$ cat src/rtl/spi_mmio_bridge.sv
// SPI mode-0 slave (MSB first) that turns command/data frames into single-cycle
// register-bus strobes; SPI pins are oversampled in the clk domain.
module spi_mmio_bridge #(
   parameter int unsigned SYNC_STAGES = 2,
   parameter bit          AUTO_INC    = 1'b1
) (
   input  logic       clk_i,
   input  logic       rst_ni,
   input  logic       spi_sclk_i,
   input  logic       spi_cs_ni,
   input  logic       spi_mosi_i,
   output logic       spi_miso_o,
   output logic       spi_miso_oe_o,
   output logic       bus_cs_o,
   output logic       bus_rd_o,
   output logic       bus_wr_o,
   output logic [7:0] bus_addr_o,
   output logic [7:0] bus_wdata_o,
   input  logic [7:0] bus_rdata_i,
   output logic       frame_active_o,
   output logic       err_abort_o
);

   localparam logic [2:0] ST_IDLE     = 3'd0;
   localparam logic [2:0] ST_CMD      = 3'd1;
   localparam logic [2:0] ST_WR_DATA  = 3'd2;
   localparam logic [2:0] ST_RD_FETCH = 3'd3;
   localparam logic [2:0] ST_RD_DATA  = 3'd4;

   logic [SYNC_STAGES-1:0] sclk_sync_q, cs_sync_q, mosi_sync_q;
   logic       sclk_prev_q, cs_prev_q;
   logic       sclk_s, cs_s, mosi_s;
   logic       sclk_rise_s, sclk_fall_s, cs_rise_s, cs_fall_s, byte_done_s;
   logic [7:0] rx_next_s;

   logic [2:0] state_q, state_d;
   logic [2:0] bit_cnt_q, bit_cnt_d;
   logic [7:0] rx_shift_q, rx_shift_d;
   logic [7:0] tx_shift_q, tx_shift_d;
   logic [6:0] addr_q, addr_d;
   logic       skip_fall_q, skip_fall_d;
   logic       bus_cs_q, bus_cs_d, bus_rd_q, bus_rd_d, bus_wr_q, bus_wr_d;
   logic [7:0] bus_addr_q, bus_addr_d, bus_wdata_q, bus_wdata_d;
   logic       frame_active_q, frame_active_d;
   logic       miso_q, miso_d, miso_oe_q, miso_oe_d;
   logic       err_abort_q, err_abort_d;

   function automatic logic [6:0] next_addr(input logic [6:0] a);
      logic [6:0] n;
      if (AUTO_INC && (a != 7'h7F)) begin
         n = a + 7'd1;
      end else begin
         n = a;
      end
      return n;
   endfunction

   // Synchronizers reset to 0 so a frame only opens on a clean cs_n falling edge.
   always_ff @(posedge clk_i or negedge rst_ni) begin
      if (!rst_ni) begin
         sclk_sync_q <= '0;
         cs_sync_q   <= '0;
         mosi_sync_q <= '0;
         sclk_prev_q <= 1'b0;
         cs_prev_q   <= 1'b0;
      end else begin
         sclk_sync_q <= {sclk_sync_q[SYNC_STAGES-2:0], spi_sclk_i};
         cs_sync_q   <= {cs_sync_q[SYNC_STAGES-2:0], spi_cs_ni};
         mosi_sync_q <= {mosi_sync_q[SYNC_STAGES-2:0], spi_mosi_i};
         sclk_prev_q <= sclk_s;
         cs_prev_q   <= cs_s;
      end
   end

   assign sclk_s      = sclk_sync_q[SYNC_STAGES-1];
   assign cs_s        = cs_sync_q[SYNC_STAGES-1];
   assign mosi_s      = mosi_sync_q[SYNC_STAGES-1];
   assign sclk_rise_s = sclk_s & ~sclk_prev_q;
   assign sclk_fall_s = ~sclk_s & sclk_prev_q;
   assign cs_rise_s   = cs_s & ~cs_prev_q;
   assign cs_fall_s   = ~cs_s & cs_prev_q;
   assign rx_next_s   = {rx_shift_q[6:0], mosi_s};
   assign byte_done_s = sclk_rise_s && (bit_cnt_q == 3'd7);

   // Frame FSM, shift registers and next values of the registered outputs.
   always_comb begin
      state_d        = state_q;
      bit_cnt_d      = bit_cnt_q;
      rx_shift_d     = rx_shift_q;
      tx_shift_d     = tx_shift_q;
      addr_d         = addr_q;
      skip_fall_d    = skip_fall_q;
      bus_cs_d       = 1'b0;
      bus_rd_d       = 1'b0;
      bus_wr_d       = 1'b0;
      bus_addr_d     = bus_addr_q;
      bus_wdata_d    = bus_wdata_q;
      frame_active_d = frame_active_q;
      miso_oe_d      = miso_oe_q;
      err_abort_d    = 1'b0;

      if (state_q == ST_IDLE) begin
         if (cs_fall_s) begin
            state_d        = ST_CMD;
            frame_active_d = 1'b1;
            miso_oe_d      = 1'b1;
            bit_cnt_d      = 3'd0;
            rx_shift_d     = 8'h00;
            tx_shift_d     = 8'h00;
            skip_fall_d    = 1'b0;
         end else begin
            state_d = ST_IDLE;
         end
      end else if (cs_rise_s) begin
         // A partial byte is dropped without any bus strobe.
         state_d        = ST_IDLE;
         frame_active_d = 1'b0;
         miso_oe_d      = 1'b0;
         err_abort_d    = (bit_cnt_q != 3'd0);
         bit_cnt_d      = 3'd0;
         rx_shift_d     = 8'h00;
         skip_fall_d    = 1'b0;
      end else begin
         if (sclk_rise_s) begin
            rx_shift_d = rx_next_s;
            bit_cnt_d  = bit_cnt_q + 3'd1;
         end else begin
            rx_shift_d = rx_shift_q;
         end
         // The fall right after a completed byte keeps the freshly fetched MSB on MISO.
         if (sclk_fall_s) begin
            skip_fall_d = 1'b0;
            if ((state_q == ST_RD_DATA) && !skip_fall_q) begin
               tx_shift_d = {tx_shift_q[6:0], 1'b0};
            end else begin
               tx_shift_d = tx_shift_q;
            end
         end else begin
            skip_fall_d = skip_fall_q;
         end
         if (byte_done_s) begin
            skip_fall_d = 1'b1;
         end else begin
            skip_fall_d = skip_fall_d;
         end

         case (state_q)
            ST_CMD: begin
               if (byte_done_s) begin
                  addr_d = rx_next_s[6:0];
                  if (rx_next_s[7]) begin
                     state_d    = ST_RD_FETCH;
                     bus_cs_d   = 1'b1;
                     bus_rd_d   = 1'b1;
                     bus_addr_d = {1'b0, rx_next_s[6:0]};
                  end else begin
                     state_d = ST_WR_DATA;
                  end
               end else begin
                  state_d = ST_CMD;
               end
            end
            ST_WR_DATA: begin
               if (byte_done_s) begin
                  bus_cs_d    = 1'b1;
                  bus_wr_d    = 1'b1;
                  bus_addr_d  = {1'b0, addr_q};
                  bus_wdata_d = rx_next_s;
                  addr_d      = next_addr(addr_q);
               end else begin
                  addr_d = addr_q;
               end
            end
            ST_RD_FETCH: begin
               tx_shift_d = bus_rdata_i;
               addr_d     = next_addr(addr_q);
               state_d    = ST_RD_DATA;
            end
            ST_RD_DATA: begin
               if (byte_done_s) begin
                  state_d    = ST_RD_FETCH;
                  bus_cs_d   = 1'b1;
                  bus_rd_d   = 1'b1;
                  bus_addr_d = {1'b0, addr_q};
               end else begin
                  state_d = ST_RD_DATA;
               end
            end
            default: begin
               state_d = ST_IDLE;
            end
         endcase
      end

      if ((state_d == ST_RD_FETCH) || (state_d == ST_RD_DATA)) begin
         miso_d = tx_shift_d[7];
      end else begin
         miso_d = 1'b0;
      end
   end

   // State and output registers.
   always_ff @(posedge clk_i or negedge rst_ni) begin
      if (!rst_ni) begin
         state_q        <= ST_IDLE;
         bit_cnt_q      <= 3'd0;
         rx_shift_q     <= 8'h00;
         tx_shift_q     <= 8'h00;
         addr_q         <= 7'h00;
         skip_fall_q    <= 1'b0;
         bus_cs_q       <= 1'b0;
         bus_rd_q       <= 1'b0;
         bus_wr_q       <= 1'b0;
         bus_addr_q     <= 8'h00;
         bus_wdata_q    <= 8'h00;
         frame_active_q <= 1'b0;
         miso_q         <= 1'b0;
         miso_oe_q      <= 1'b0;
         err_abort_q    <= 1'b0;
      end else begin
         state_q        <= state_d;
         bit_cnt_q      <= bit_cnt_d;
         rx_shift_q     <= rx_shift_d;
         tx_shift_q     <= tx_shift_d;
         addr_q         <= addr_d;
         skip_fall_q    <= skip_fall_d;
         bus_cs_q       <= bus_cs_d;
         bus_rd_q       <= bus_rd_d;
         bus_wr_q       <= bus_wr_d;
         bus_addr_q     <= bus_addr_d;
         bus_wdata_q    <= bus_wdata_d;
         frame_active_q <= frame_active_d;
         miso_q         <= miso_d;
         miso_oe_q      <= miso_oe_d;
         err_abort_q    <= err_abort_d;
      end
   end

   assign spi_miso_o     = miso_q;
   assign spi_miso_oe_o  = miso_oe_q;
   assign bus_cs_o       = bus_cs_q;
   assign bus_rd_o       = bus_rd_q;
   assign bus_wr_o       = bus_wr_q;
   assign bus_addr_o     = bus_addr_q;
   assign bus_wdata_o    = bus_wdata_q;
   assign frame_active_o = frame_active_q;
   assign err_abort_o    = err_abort_q;

endmodule
$ cat config.mk
export PLATFORM = ihp-sg13g2
export DESIGN_NAME = spi_mmio_bridge
export DESIGN_NICKNAME = d
export VERILOG_FILES = /design/src/rtl/spi_mmio_bridge.sv
export SDC_FILE = /design/constraint.sdc
export NUM_CORES = 1
export LEC_CHECK = 0
export BUFFER_PORTS_ARGS = -buffer_cell sg13g2_buf_1
export CORE_ASPECT_RATIO = 1.2
export CORE_MARGIN = 25
export CORE_UTILIZATION = 57
export CTS_CLUSTER_SIZE = 5
export DETAILED_ROUTE_END_ITERATION = 16
export PLACE_DENSITY = 0.92
export SLEW_MARGIN = 25
export SYNTH_ARGS = -nofsm -noshare
export SYNTH_HDL_FRONTEND = slang
export SYNTH_SLANG_ARGS = --single-unit
$ cat constraint.sdc
create_clock -name clk_i -period 1.6 [get_ports clk_i]
set_clock_uncertainty 0.15 [all_clocks]
set_input_delay 0.08 -clock clk_i [delete_from_list [all_inputs] [get_ports clk_i]]
set_output_delay 0.08 -clock clk_i [all_outputs]
set_load 0.05 [all_outputs]
After elaboration in Yosys (flattened, before gate mapping)
Cells that the tools add are included. Widths: inputs -> output; s select.

Memories kept: 0. Bits in writable memories: 0. Register bits: 59. Logic and storage cells: 119. Latch bits: 0. Input port bits: 13. Memory bits (read-only): 0. Output and inout bits: 23.

Mux-type cells: 52. Multipliers: 0. Reductions and logical operators: 21. Div/mod/pow operators: 0. Bitwise logic cells: 10. Eq/ne operators: 14. Magnitude comparators: 0. Add/subtract/negate cells: 2. Shift-type cells: 0.

Operators with widths (number): $mux 8 (9); $mux 7 (7); $mux 3 (8); $mux 1 (23); $pmux 7 s3 (1); $pmux 8 s2 (1); $reduce_bool 3->1 (5); $pmux 3 s4 (1); $eq 3x2->1 const B (3); $eq 3x3->1 const B (3); $ne 2x2->1 const B (4); $reduce_and 4->1 (2); $add 7x1->7 const B (1); $ne 7x7->1 const B (1); $not 1->1 (6); $reduce_and 2->1 (3); $reduce_and 6->1 (1); $reduce_and 5->1 (1); $and 1x1->1 (4); $ne 2x1->1 const B (2); $pmux 1 s2 (2); $reduce_bool 2->1 (2); $reduce_bool 4->1 (1); $add 3x1->3 const B (1); other kinds (6) (7).

Longest topological paths before layout
Word-level depth: 10. Gate-level depth with buffers: 7. Depth with buffers taken out: 5.

Worst setup path after synthesis
Ideal clock, no wire load.

Path kind: flip-flop to flip-flop. From: register state_q[0]. To: register miso_q (netlist: spi_miso_o). Setup time: 118 ps. Cell stages (with the launch flop): 7. Clock period less this slack: 1205 ps. Path buffers: 1. Setup slack: 395 ps. Arrival: 937 ps. Path through: dfrbpq_1 > buf_16 > nand3b_1 > nor2_2 > a21oi_2 > mux2_2 > and3_1.

Word-level cells in the longest chain between the ends: 8.

Ends and longest elaborated chain: from (decl) (RTL line 36) `logic [2:0] state_q, state_d;`; from (signal assigned) (RTL line 221) `state_q <= state_d;`; $eq 3x3->1 (RTL line 133) `if ((state_q == ST_RD_DATA) && !skip_fall_q) begin`; $logic_and 1x1->1 (RTL line 133); $mux 8 (RTL line 133); $mux 8 (RTL line 131) `if (sclk_fall_s) begin`; $mux 8 (RTL line 147) `case (state_q)`; $mux 8 (RTL line 114) `end else if (cs_rise_s) begin`; $mux 8 * (RTL line 102) `if (state_q == ST_IDLE) begin`; via tx_shift_d[7] (RTL line 39) `logic [7:0] tx_shift_q, tx_shift_d;`; $mux 1 * (RTL line 195) `if ((state_d == ST_RD_FETCH) || (state_d == ST_RD_DATA)) begin`; via miso_d (RTL line 45) `logic miso_q, miso_d, miso_oe_q, miso_oe_d;`; to (signal assigned) (RTL line 233) `miso_q <= miso_d;`; to (decl) (RTL line 45).

Mark *: on every way through the listed nets, which the timed path passes. The rest lies on a longest branch. The select of a mux whose other input is x is not followed. A chain may end at the register's enable or synchronous reset.

Worst setup path after layout
From: register state_q[2]. To: register bus_wdata_q[6] (netlist: bus_wdata_o[6]).

Word-level cells in the longest chain between the ends: 3.

Ends and longest elaborated chain: $logic_not 3->1 (RTL line 102); $not 1->1 (no source line); $reduce_and 4->1 (no source line) *; to (signal assigned) (RTL line 231) `bus_wdata_q <= bus_wdata_d;`; to (decl) (RTL line 43) `logic [7:0] bus_addr_q, bus_addr_d, bus_wdata_q, bus_wdata_d;`.

Mark *: on every way between the ends. The rest lies on a longest branch, timed or not.

==> results.md <==
- HP Start: sclk_sync_q[0]$_DFF_PN0_
- Postcts setup bufs: 0
- Wl on Metal2: 4880 µm
- Leakage: 200 nW
- Failing checks: max-fanout violations
- Worst Max-Slew Pin Slew: 0.508 ns
- Avg Cell Area, Syn: 19.4 µm²
- RSZ-0062 raised after global routing: no
- Max-Cap Viols: 0
- Initial Util: 60.3%
- Ant diodes: 0
- Vias: 2,216
- CORE AREA: 0.00835 mm²
- Ys Warns: 1
- Worst-path clk slew: 0.03 ns
- Syn_nets: 272
- Via density: 6.60
- Gpl congestion: 0.488
- Max frequency: 682 MHz
- Synth cell types: 34
- Data required, critical path: 1.66 ns
- Most frequent cells in the layout: 58 x dfrbpq_1, 55 x buf_1, 29 x inv_1
- Die area: 0.0208 mm²
- Root Buffer: buf_4
- Initial antenna violation count: 0
- Hold Fails Final Rpt: 0
- First-pass GRT wire length: 14,400 µm
- Area Overhead vs Synth: 15.7%
- Drt drc: 0
- Metal3 WL: 3530 µm
- Max H-tree Level: 4
- Crit path kind: flip-flop to flip-flop
- Finished Cell Area: 0.00582 mm²
- Final nets: 345
- Crit. Startpoint: state_q[2]$_DFF_PN0_
- Rows: 26
- TritonRoute pass-1 iters: 5
- N_taps: 0
- Max-fanout violation count: 1
- Detailed Place HPWL: 6420 µm
- Setup TNS: 0 ns
- Cell Area, Placed: 0.00520 mm²
- Critical R2R Launch: state_q[2]$_DFF_PN0_
- Critical-path maximum fanout: 8
- IO buf count: 34
- Sequential element share of the synthesized area: 56.5%
- ANT nets after route: 0
- Crit path DAT: 1.53 ns
- Final setup vio count: 0
- Mapped Cells: 259
- VDD IR max: 0.00460 V
- CP endpoint kind: flip-flop
- Worst-skew pair later-pin latency: 0.33 ns
- Largest net degree at the start of global routing: 17
- WL final: 9020 µm
- Die Wd: 136 µm
- Worst rel slew slack: 79.7%
- CTS resizes: 0
- Synth Cell Area: 0.00503 mm²
- Final hold slack: 0.0447 ns
- CP startpoint kind: flip-flop
- Pwr/cell area: 585 mW/mm²
- Commonest non-fill, non-tap cell in the layout: dfrbpq_1
- Minimum clock period: 1.47 ns
- Seq cells post-synth: 58
- Number of global-route vias before repair: 2,197
- Max Buffers Root-to-Sink: 2
- Ratio of cells with drive above 1 in the final layout: 8.93%
- WL per Instance: 26.8 µm
- Final worst-path cycle share: 91.6%
- Total grt overflow: 0
- Max-slew violations: 0
- IO Count: 36
- Routed Metal4 length: 596 µm
- Clk sinks: 58
- Chip Height: 153 µm
- Outcome: finished with violations
- Overall routing resource usage: 6.34%
- HP Class: flip-flop to flip-flop
- CTS tree: done
- DRT iter0 DRCs: 198
- CTS Buf Count: 17
## metal layers
layer | vias to the layer above | part of all wire, % | global-route usage [%]
Metal1 | 1109 | - | -
Metal2 | 979 | 54 | 17.4
Metal4 | 6 | 6.6 | 0.326
Metal5 | - | 0.11 | 0
Metal3 | 122 | 39 | 8.54
## metrics by stage
step | std cells | setup WS, ns | util (%) | power [W]
floorplan | 259 | 0.395 | - | 0.00217
global placement | 301 | 0.243 | 62.3 | 0.00222
detailed placement | 301 | 0.198 | 62.3 | 0.00222
CTS | 336 | 0.148 | 69.7 | 0.00341
global route | 336 | 0.0257 | 69.7 | 0.00350
finish | 336 | 0.135 | 69.7 | 0.00341
## where the power goes
group          switching (W)  total (W)  internal [W]
logic               0.000125   0.000201     0.0000753
clock network       0.000414    0.00118      0.000763
registers          0.0000277    0.00203       0.00200
total               0.000567    0.00341       0.00284
## registers in the layout, indices dropped and copies added, names as in the netlist, 2 cells and up
| signal | flops |
|---|---|
| bus_wdata_o | 8 |
| tx_shift_q | 8 |
| addr_q | 7 |
| bus_addr_o | 7 |
| rx_shift_q | 7 |
| bit_cnt_q | 3 |
| state_q | 3 |
| cs_sync_q | 2 |
| mosi_sync_q | 2 |
| sclk_sync_q | 2 |
## cells by family after synthesis
group / synth area share, %
compound gates: 11.3
flops: 56.5
simple gates: 16.1
mux: 8.72
buf+inv: 7.25
other cells: 0.144
## area by class of cell
| type | instances | area (µm²) |
|---|---|---|
| Sequential cell | 58 | 2840 |
| Clock inverter | 6 | 32.7 |
| Clock buffer | 17 | 392 |
| Tie cell | 1 | 7.26 |
| Inverter | 23 | 125 |
| Multi-Input combinational cell | 163 | 1820 |
| Timing Repair Buffer | 68 | 604 |
| Fill cell | 355 | 2530 |
## final timing paths
| check | endpoint | slack (ns) | cells after the start |
|---|---|---|---|
| hold reg to reg | sclk_sync_q[1]$_DFF_PN0_ | 0.04 | 0 |
| setup reg to reg | bus_wdata_o[6]$_DFFE_PN0P_ | 0.13 | 6 |
| min in group asynchronous | cs_sync_q[1]$_DFF_PN0_ | 0.25 | 2 |
| setup / recovery | bus_wdata_o[6]$_DFFE_PN0P_ | 0.13 | 6 |
| max in group asynchronous | tx_shift_q[5]$_DFFE_PN0P_ | 0.59 | 4 |
| hold / removal | sclk_sync_q[1]$_DFF_PN0_ | 0.04 | 0 |
## Yosys cell counts
master / n / area [µm²]
dfrbpq_1: 58 / 2840
inv_1: 23 / 125
mux2_1: 22 / 399
o21ai_1: 18 / 163
a22oi_1: 16 / 174
a21oi_1: 15 / 136
nor2_1: 15 / 109
nand2_1: 14 / 102
nand3_1: 8 / 72.6
nor3_1: 7 / 63.5
and2_1: 6 / 54.4
buf_2: 5 / 45.4
nand4_1: 5 / 54.4
and3_1: 4 / 50.8
buf_1: 4 / 29.0
nand2b_1: 4 / 36.3
a21o_1: 3 / 38.1
a221oi_1: 3 / 43.5
buf_16: 3 / 136
nand3b_1: 3 / 38.1
and4_1: 2 / 29.0
buf_4: 2 / 29.0
mux2_2: 2 / 39.9
nor2_2: 2 / 21.8
nor2b_1: 2 / 18.1
nor2b_2: 2 / 25.4
nor3_2: 2 / 32.7
nor4_1: 2 / 21.8
nor4_2: 2 / 43.5
a21oi_2: 1 / 14.5
nand2b_2: 1 / 14.5
or2_1: 1 / 9.07
or4_1: 1 / 14.5
tielo: 1 / 7.26
## critical path, stage by stage, from the launching register on
cell	delay, ns
dfrbpq_1	0.23
buf_1	0.13
nor2b_2	0.14
and2_1	0.15
nand3_1	0.16
buf_1	0.21
mux2_1	0.17
## timing repair
| action | CTS | global route |
|---|---|---|
| hold buffers | 12 | 0 |
| endpoints found under the hold margin | 14 | 0 |
| setup endpoints to repair | 0 | 0 |
No activity file was read; power rests on OpenSTA's default activity.
